## config.mk

```make
export PLATFORM = ihp-sg13g2
export DESIGN_NAME = palette_ctrl_flat
export DESIGN_NICKNAME = d
export VERILOG_FILES = /design/src/rtl/palette_ctrl_if.sv /design/src/rtl/palette_ctrl.sv /design/src/flat_wrapper.sv
export SDC_FILE = /design/constraint.sdc
export NUM_CORES = 2
export LEC_CHECK = 0
export BUFFER_PORTS_ARGS = -buffer_cell sg13g2_buf_1
export CAP_MARGIN = 25
export CORE_AREA = 25 25 528 531
export CTS_BUF_LIST = sg13g2_buf_8 sg13g2_buf_16
export DETAILED_ROUTE_END_ITERATION = 8
export DIE_AREA = 0 0 553 556
export PLACE_DENSITY_LB_ADDON = 0.2
export SETUP_SLACK_MARGIN = 0.2
export SYNTH_ARGS = -nofsm -noshare
export SYNTH_HDL_FRONTEND = slang
export SYNTH_SLANG_ARGS = --single-unit
```

## constraint.sdc

```tcl
create_clock -name clk -period 2.7 [get_ports clk]
set_input_delay 0.675 -clock clk [delete_from_list [all_inputs] [get_ports clk]]
set_output_delay 0.675 -clock clk [all_outputs]
set_load 0.02 [all_outputs]
```

## src/rtl/palette_ctrl_if.sv

```systemverilog
// CPU-side palette bus: one entry per cycle, writes and reads always target the back bank.
interface palette_ctrl_if #(
  parameter int unsigned ADDR_BITS = 6,
  parameter int unsigned CH_BITS   = 4
);
  localparam int unsigned W = 3 * CH_BITS;

  logic [ADDR_BITS-1:0] bus_addr;
  logic [W-1:0]         bus_wrdata;
  logic                 bus_wren;
  logic [W-1:0]         bus_rddata;

  modport master (
    output bus_addr, bus_wrdata, bus_wren,
    input  bus_rddata
  );

  modport slave (
    input  bus_addr, bus_wrdata, bus_wren,
    output bus_rddata
  );
endinterface

```

## src/rtl/palette_ctrl.sv

```systemverilog
// Double-buffered colour palette with vsync-synchronised bank swap and a
// frame-paced brightness fade applied on the video lookup path.
module palette_ctrl #(
  parameter int unsigned ADDR_BITS = 6,
  parameter int unsigned CH_BITS   = 4
) (
  input  logic                 clk,
  input  logic                 reset_n,
  palette_ctrl_if.slave        bus,
  input  logic                 swap_req,
  output logic                 swap_pending,
  input  logic                 vsync,
  input  logic                 fade_wr,
  input  logic [CH_BITS-1:0]   fade_target,
  input  logic [3:0]           fade_rate,
  output logic                 fade_busy,
  output logic [CH_BITS-1:0]   brightness,
  input  logic [ADDR_BITS-1:0] palidx,
  output logic [CH_BITS-1:0]   pal_r,
  output logic [CH_BITS-1:0]   pal_g,
  output logic [CH_BITS-1:0]   pal_b
);

  localparam int unsigned W     = 3 * CH_BITS;
  localparam int unsigned DEPTH = 1 << ADDR_BITS;
  localparam int unsigned PW    = 2 * CH_BITS + 1;
  localparam logic [CH_BITS-1:0] B_MAX = '1;

  typedef enum logic {ST_IDLE, ST_RUN} state_t;

  // Both banks live in one array; the MSB of the index is the bank select.
  logic [W-1:0]         r_mem [2*DEPTH];
  logic [ADDR_BITS:0]   w_back_addr;
  logic [ADDR_BITS:0]   w_front_addr;

  logic [W-1:0]         r_rddata;
  logic [W-1:0]         r_s1_pix;
  logic [CH_BITS-1:0]   r_s1_bright;
  logic [CH_BITS-1:0]   r_pal_r, r_pal_g, r_pal_b;

  state_t               r_state, w_state;
  logic                 r_front_bank, w_front_bank;
  logic                 r_swap_pending, w_swap_pending;
  logic [CH_BITS-1:0]   r_bright, w_bright;
  logic [CH_BITS-1:0]   r_target, w_target;
  logic [3:0]           r_rate, w_rate;
  logic [3:0]           r_cnt, w_cnt;
  logic [CH_BITS-1:0]   w_step;

  assign w_back_addr  = {~r_front_bank, bus.bus_addr};
  assign w_front_addr = {r_front_bank, palidx};

  function automatic logic [CH_BITS-1:0] scale_ch(input logic [CH_BITS-1:0] c,
                                                  input logic [CH_BITS-1:0] b);
    logic [PW-1:0] p;
    p = PW'(c) * (PW'(b) + PW'(1));
    return CH_BITS'(p >> CH_BITS);
  endfunction

  // Palette storage: deliberately unreset so contents survive a reset pulse.
  always_ff @(posedge clk) begin
    if (bus.bus_wren) r_mem[w_back_addr] <= bus.bus_wrdata;
  end

  // CPU readback and the two-stage video pipeline; brightness travels with the
  // pixel so a swap and a fade step on the same vsync hit the same pixel.
  always_ff @(posedge clk or negedge reset_n) begin
    if (!reset_n) begin
      r_rddata    <= '0;
      r_s1_pix    <= '0;
      r_s1_bright <= '0;
      r_pal_r     <= '0;
      r_pal_g     <= '0;
      r_pal_b     <= '0;
    end else begin
      r_rddata    <= r_mem[w_back_addr];
      r_s1_pix    <= r_mem[w_front_addr];
      r_s1_bright <= r_bright;
      r_pal_r     <= scale_ch(r_s1_pix[W-1 -: CH_BITS], r_s1_bright);
      r_pal_g     <= scale_ch(r_s1_pix[2*CH_BITS-1 -: CH_BITS], r_s1_bright);
      r_pal_b     <= scale_ch(r_s1_pix[CH_BITS-1:0], r_s1_bright);
    end
  end

  always_ff @(posedge clk or negedge reset_n) begin
    if (!reset_n) begin
      r_state        <= ST_IDLE;
      r_front_bank   <= 1'b0;
      r_swap_pending <= 1'b0;
      r_bright       <= B_MAX;
      r_target       <= B_MAX;
      r_rate         <= '0;
      r_cnt          <= '0;
    end else begin
      r_state        <= w_state;
      r_front_bank   <= w_front_bank;
      r_swap_pending <= w_swap_pending;
      r_bright       <= w_bright;
      r_target       <= w_target;
      r_rate         <= w_rate;
      r_cnt          <= w_cnt;
    end
  end

  // Next-state: bank swap handshake and fade FSM.
  always_comb begin
    w_state        = r_state;
    w_front_bank   = r_front_bank;
    w_swap_pending = r_swap_pending;
    w_bright       = r_bright;
    w_target       = r_target;
    w_rate         = r_rate;
    w_cnt          = r_cnt;
    w_step         = r_bright;

    if (r_target > r_bright) begin
      if (r_bright != B_MAX) w_step = r_bright + CH_BITS'(1);
    end else if (r_target < r_bright) begin
      if (r_bright != '0) w_step = r_bright - CH_BITS'(1);
    end

    if (vsync && (r_swap_pending || swap_req)) begin
      w_front_bank   = ~r_front_bank;
      w_swap_pending = 1'b0;
    end else if (swap_req) begin
      w_swap_pending = 1'b1;
    end

    if (fade_wr) begin
      w_target = fade_target;
      w_rate   = fade_rate;
      w_cnt    = '0;
      w_state  = (fade_target != r_bright) ? ST_RUN : ST_IDLE;
    end else begin
      case (r_state)
        ST_IDLE: w_state = ST_IDLE;
        ST_RUN: begin
          if (vsync) begin
            if (r_rate == 4'd0) begin
              w_bright = r_target;
            end else if (r_cnt >= r_rate) begin
              w_bright = w_step;
              w_cnt    = '0;
            end else begin
              w_cnt = r_cnt + 4'd1;
            end
            if (w_bright == r_target) w_state = ST_IDLE;
          end
        end
        default: w_state = ST_IDLE;
      endcase
    end
  end

  assign bus.bus_rddata = r_rddata;
  assign swap_pending   = r_swap_pending;
  assign fade_busy      = (r_state == ST_RUN);
  assign brightness     = r_bright;
  assign pal_r          = r_pal_r;
  assign pal_g          = r_pal_g;
  assign pal_b          = r_pal_b;

endmodule

```

## src/flat_wrapper.sv

```systemverilog
// flat-port wrapper written by rule: the top's interface ports become plain ports
module palette_ctrl_flat 
#(
  parameter int unsigned ADDR_BITS = 6,
  parameter int unsigned CH_BITS   = 4
)
  (clk, reset_n, swap_req, swap_pending, vsync, fade_wr, fade_target, fade_rate, fade_busy, brightness, palidx, pal_r, pal_g, pal_b, bus_bus_addr, bus_bus_wrdata, bus_bus_wren, bus_bus_rddata);
  palette_ctrl_if #(.ADDR_BITS(ADDR_BITS), .CH_BITS(CH_BITS)) bus_i ();
  input  logic clk;
  input  logic reset_n;
  input  logic swap_req;
  output logic swap_pending;
  input  logic vsync;
  input  logic fade_wr;
  input  logic [CH_BITS-1:0] fade_target;
  input  logic [3:0] fade_rate;
  output logic fade_busy;
  output logic [CH_BITS-1:0] brightness;
  input  logic [ADDR_BITS-1:0] palidx;
  output logic [CH_BITS-1:0] pal_r;
  output logic [CH_BITS-1:0] pal_g;
  output logic [CH_BITS-1:0] pal_b;
  input wire logic [$bits(bus_i.bus_addr)-1:0] bus_bus_addr;
  input wire logic [$bits(bus_i.bus_wrdata)-1:0] bus_bus_wrdata;
  input wire logic [$bits(bus_i.bus_wren)-1:0] bus_bus_wren;
  output wire logic [$bits(bus_i.bus_rddata)-1:0] bus_bus_rddata;
  assign bus_i.bus_addr = bus_bus_addr;
  assign bus_i.bus_wrdata = bus_bus_wrdata;
  assign bus_i.bus_wren = bus_bus_wren;
  assign bus_bus_rddata = bus_i.bus_rddata;
  palette_ctrl #(.ADDR_BITS(ADDR_BITS), .CH_BITS(CH_BITS)) u_core (.clk(clk), .reset_n(reset_n), .bus(bus_i), .swap_req(swap_req), .swap_pending(swap_pending), .vsync(vsync), .fade_wr(fade_wr), .fade_target(fade_target), .fade_rate(fade_rate), .fade_busy(fade_busy), .brightness(brightness), .palidx(palidx), .pal_r(pal_r), .pal_g(pal_g), .pal_b(pal_b));
endmodule
```

==> parameters.txt <==
Parameter                              Value

Outcome
  Outcome    finished with violations
  Violated checks    fanout limit

Synthesis
  Synth top area cells    sg13g2_dfrbpq_1 49%, sg13g2_mux2_1 22%, sg13g2_mux4_1 14%, sg13g2_a22oi_1 2.4%, sg13g2_buf_2 2.0%
  Avg Synthesized Cell Area    24.1 sq um
  Netlist area before placement    159000 sq um
  #FFs+latches synth    1595
  Top cell type's share of synthesized area    49.2%
  Synth Flop Type    sg13g2_dfrbpq_1
  Share of synthesized area occupied by flip-flops and latches    49.2%
  Number of unique standard cell types used by synthesis    42
  Cell accounting for the most synthesized area    sg13g2_dfrbpq_1
  Warning count from the yosys run    1
  Cell count after synthesis    6591

Global route
  Aggregate global-route resource usage    18.1%
  Total grt overflow    0
  Maximum number of pins on one net before global-route repair    17
  Antenna violations before repair    9
  Global-route wire length before repair    618000 microns
  Via count of the first global-routing pass    66700

Clock network
  Buffer type at the clock tree root    sg13g2_buf_16
  Post-CTS setup repair buffer count    0
  Hold-fix buffers, CTS    0
  Number of levels the H-tree was split into    5
  Clock buffer count from CTS    249
  Clock sinks    1595
  Source-to-sink clock delay at the later pin of the worst-skew pair    0.46 ns
  Largest buffer count on any clock path    4
  CTS tree    built
  Clock transition at the register clock pins on the worst setup and hold paths after CTS    0.03 ns

Critical path
  Reg2reg start    u_core.r_front_bank$_DFFE_PN0P_
  Worst endpoint required time    3.03 ns
  Highest fanout seen on the critical path    8
  Worst setup EP type    flop
  Register-to-Register Path Depth    7
  Critical path startpoint category    primary input
  Worst R2R End    u_core.bus.bus_rddata[6]$_DFF_PN0_
  Worst Setup SP    bus_bus_addr[0]
  Minimum setup slack among reg-to-reg paths    0.48 ns
  Category of the critical setup timing path    in -> reg
  Critical path data arrival time    2.87 ns

Detailed routing
  Routed wire length on Metal3    199000 microns
  DR vias    68300
  Violation count after the first detailed-route iteration    6667
  Per-cell via count in the routed design    7.44
  First drt pass iteration count    5
  Antenna Violating Nets Remaining    0
  Metal2 wire length    200000 microns
  Total Metal4 wirelength after detailed routing    45000 microns
  Avg WL per Cell    48.7 microns
  Wirelength, routed    447000 microns
  Uppermost signal routing layer after detailed routing    Metal5
  Drc violations    0

Pwr
  Pwr Total    71.4 mW
  P per Cell Area    372 nW/um^2
  Cell leakage power    5370 nW
  Maximum VDD drop    15.5 mV

Placement
  Placed cell count    8922
  HPWL after DPL    346000 microns
  Routability congestion estimate from global placement    0.601
  Instance area after placement    180000 sq um
  Total of buffers placed on input and output ports    67

Die
  Rows    133
  Initial core utilization    62.8%
  Number of I/O pins    68
  Core ar.    253000 sq um
  Die span in x    553 microns
  # Taps    0
  Die extent in y    556 microns
  Die footprint    307000 sq um

STA
  Maximum clock skew at final layout    0.0158 ns
  Final number of hold-violating endpoints    0
  RSZ-0062 raised after global routing    no
  Final period util    94.4%
  Maximum clock frequency    392 MHz
  Slew Limit Headroom    68.9%
  Clock period minus final worst setup slack    2.55 ns
  Count of final setup violators    0
  Number of max-fanout violations in the final report    1
  Slew Limit Fails    0
  Minimum hold slack    0.326 ns
  Slew @ Worst Pin    0.781 ns

Finish
  Fraction of layout instances using a drive strength above 1    11.7%
  End-of-flow core utilization    75.9%
  Area of the multi-input gates    72900 sq um
  Final non-filler cell total    9185
  Fill cells    9308
  Net count, final    9211
  Footprint of the flip-flops and latches    78100 sq um
  Fin area    192000 sq um
  Area growth, synth to finish    20.8%

Worst hold path
  End point of the most critical hold path    u_core.swap_pending$_DFFE_PN0P_
  Cell depth of the worst min-delay path    2
  Hold path startpoint    u_core.swap_pending$_DFFE_PN0P_
  HP Class    reg -> reg

Flow run
  Max cap viols    0
-- placed cells by master, fill, tap and decap left out, types with 146 or more instances in the layout --
cell and instances:
sg13g2_a22oi_1 355, sg13g2_dfrbpq_1 1595, sg13g2_buf_16 274, sg13g2_nand2_1 146
sg13g2_buf_4 179, sg13g2_tiehi 1536, sg13g2_a221oi_1 154, sg13g2_nor2_1 245
sg13g2_buf_2 398, sg13g2_mux4_1 574, sg13g2_mux2_1 1905, sg13g2_o21ai_1 247
sg13g2_a21oi_1 164, sg13g2_buf_8 206, sg13g2_buf_1 810
-- kinds of logic (layout without fill, tap and decap cells) --
group	Yosys count	in the layout	share of synthesized area, %
flops	1595	1595	49.2
buf+inv	852	1906	4.87
mux	2479	2479	35.6
compound gates	948	948	6.41
simple gates	689	689	3.70
xor+xnor	27	27	0.247
other cells	1	1541	0.00457
-- worst max-delay path: stages --
cell and delay [ns]:
sg13g2_buf_1 0.13, sg13g2_buf_8 0.13, sg13g2_buf_4 0.20, sg13g2_buf_2 0.18, sg13g2_buf_1 0.13, sg13g2_mux2_1 0.21, sg13g2_a22oi_1 0.14, sg13g2_o21ai_1 0.11
sg13g2_o21ai_1 0.34, sg13g2_nand3_1 0.37, sg13g2_nor3_2 0.16, sg13g2_o21ai_1 0.07
-- worst max-delay path by stage --
stage,end,depth (start not counted)
final,u_core.bus.bus_rddata[2]$_DFF_PN0_,12
after global routing,u_core.bus.bus_rddata[2]$_DFF_PN0_,12
after CTS,u_core.bus.bus_rddata[2]$_DFF_PN0_,12
after detailed placement,u_core.bus.bus_rddata[2]$_DFF_PN0_,12
after global placement,u_core.bus.bus_rddata[2]$_DFF_PN0_,14
after floorplan,u_core.r_s1_pix[0]$_DFF_PN0_,7
-- synth_stat cells, drive strengths merged (41+ instances only) --
| cell | n |
|---|---|
| a21oi | 165 |
| a221oi | 154 |
| a22oi | 355 |
| and2 | 49 |
| buf | 813 |
| dfrbpq | 1595 |
| mux2 | 1905 |
| mux4 | 574 |
| nand2 | 147 |
| nand3 | 47 |
| nor2 | 245 |
| nor2b | 41 |
| o21ai | 247 |
-- power by group --
group	total (mW)	switching, mW	internal, mW
clock network	21.3	7.41	13.9
registers	39.6	2.35	37.3
logic	10.5	4.97	5.49
total	71.4	14.7	56.7
-- layer usage --
metal   vias to the layer above  GRT usage [%]
Metal3                     4358           29.3
Metal1                    30500              -
Metal4                      218           3.14
Metal5                        -          0.434
Metal2                    33200           40.9
-- final cells by class --
| cell class | count | share of cell area, % |
|---|---|---|
| tie | 1536 | 5.81 |
| timing repair buffer | 1609 | 9.21 |
| inverter | 39 | 0.115 |
| multi-input combinational | 4143 | 38.0 |
| sequential | 1595 | 40.7 |
| clock buffer | 258 | 6.10 |
| antenna | 5 | 0.0142 |
-- registers in the layout, summed over array words and instances (netlist names) --
signal and flops:
u_core.brightness 4, u_core.pal_b 4, u_core.fade_busy 1, u_core.pal_r 4
u_core.r_target 4, u_core.swap_pending 1, u_core.r_cnt 4, u_core.r_rate 4
u_core.r_s1_bright 4, u_core.r_s1_pix 12, u_core.r_front_bank 1, u_core.r_mem 1536
u_core.pal_g 4, u_core.bus.bus_rddata 12
-- metrics by stage --
step	setup slack (ns)	setup TNS (ns)
6_report	0.152	0
5_1_grt	0.249	0
4_1_cts	0.252	0
3_5_place_dp	-0.679	-6.10
3_3_place_gp	-0.175	-0.356
2_1_floorplan	0.527	0
-- timing repair --
item / CTS / global route
pin swaps: 2 / 2
endpoints found under the setup margin: 12 / 2
resized for setup: 2 / 3
Power figures use the tool's default switching activity.
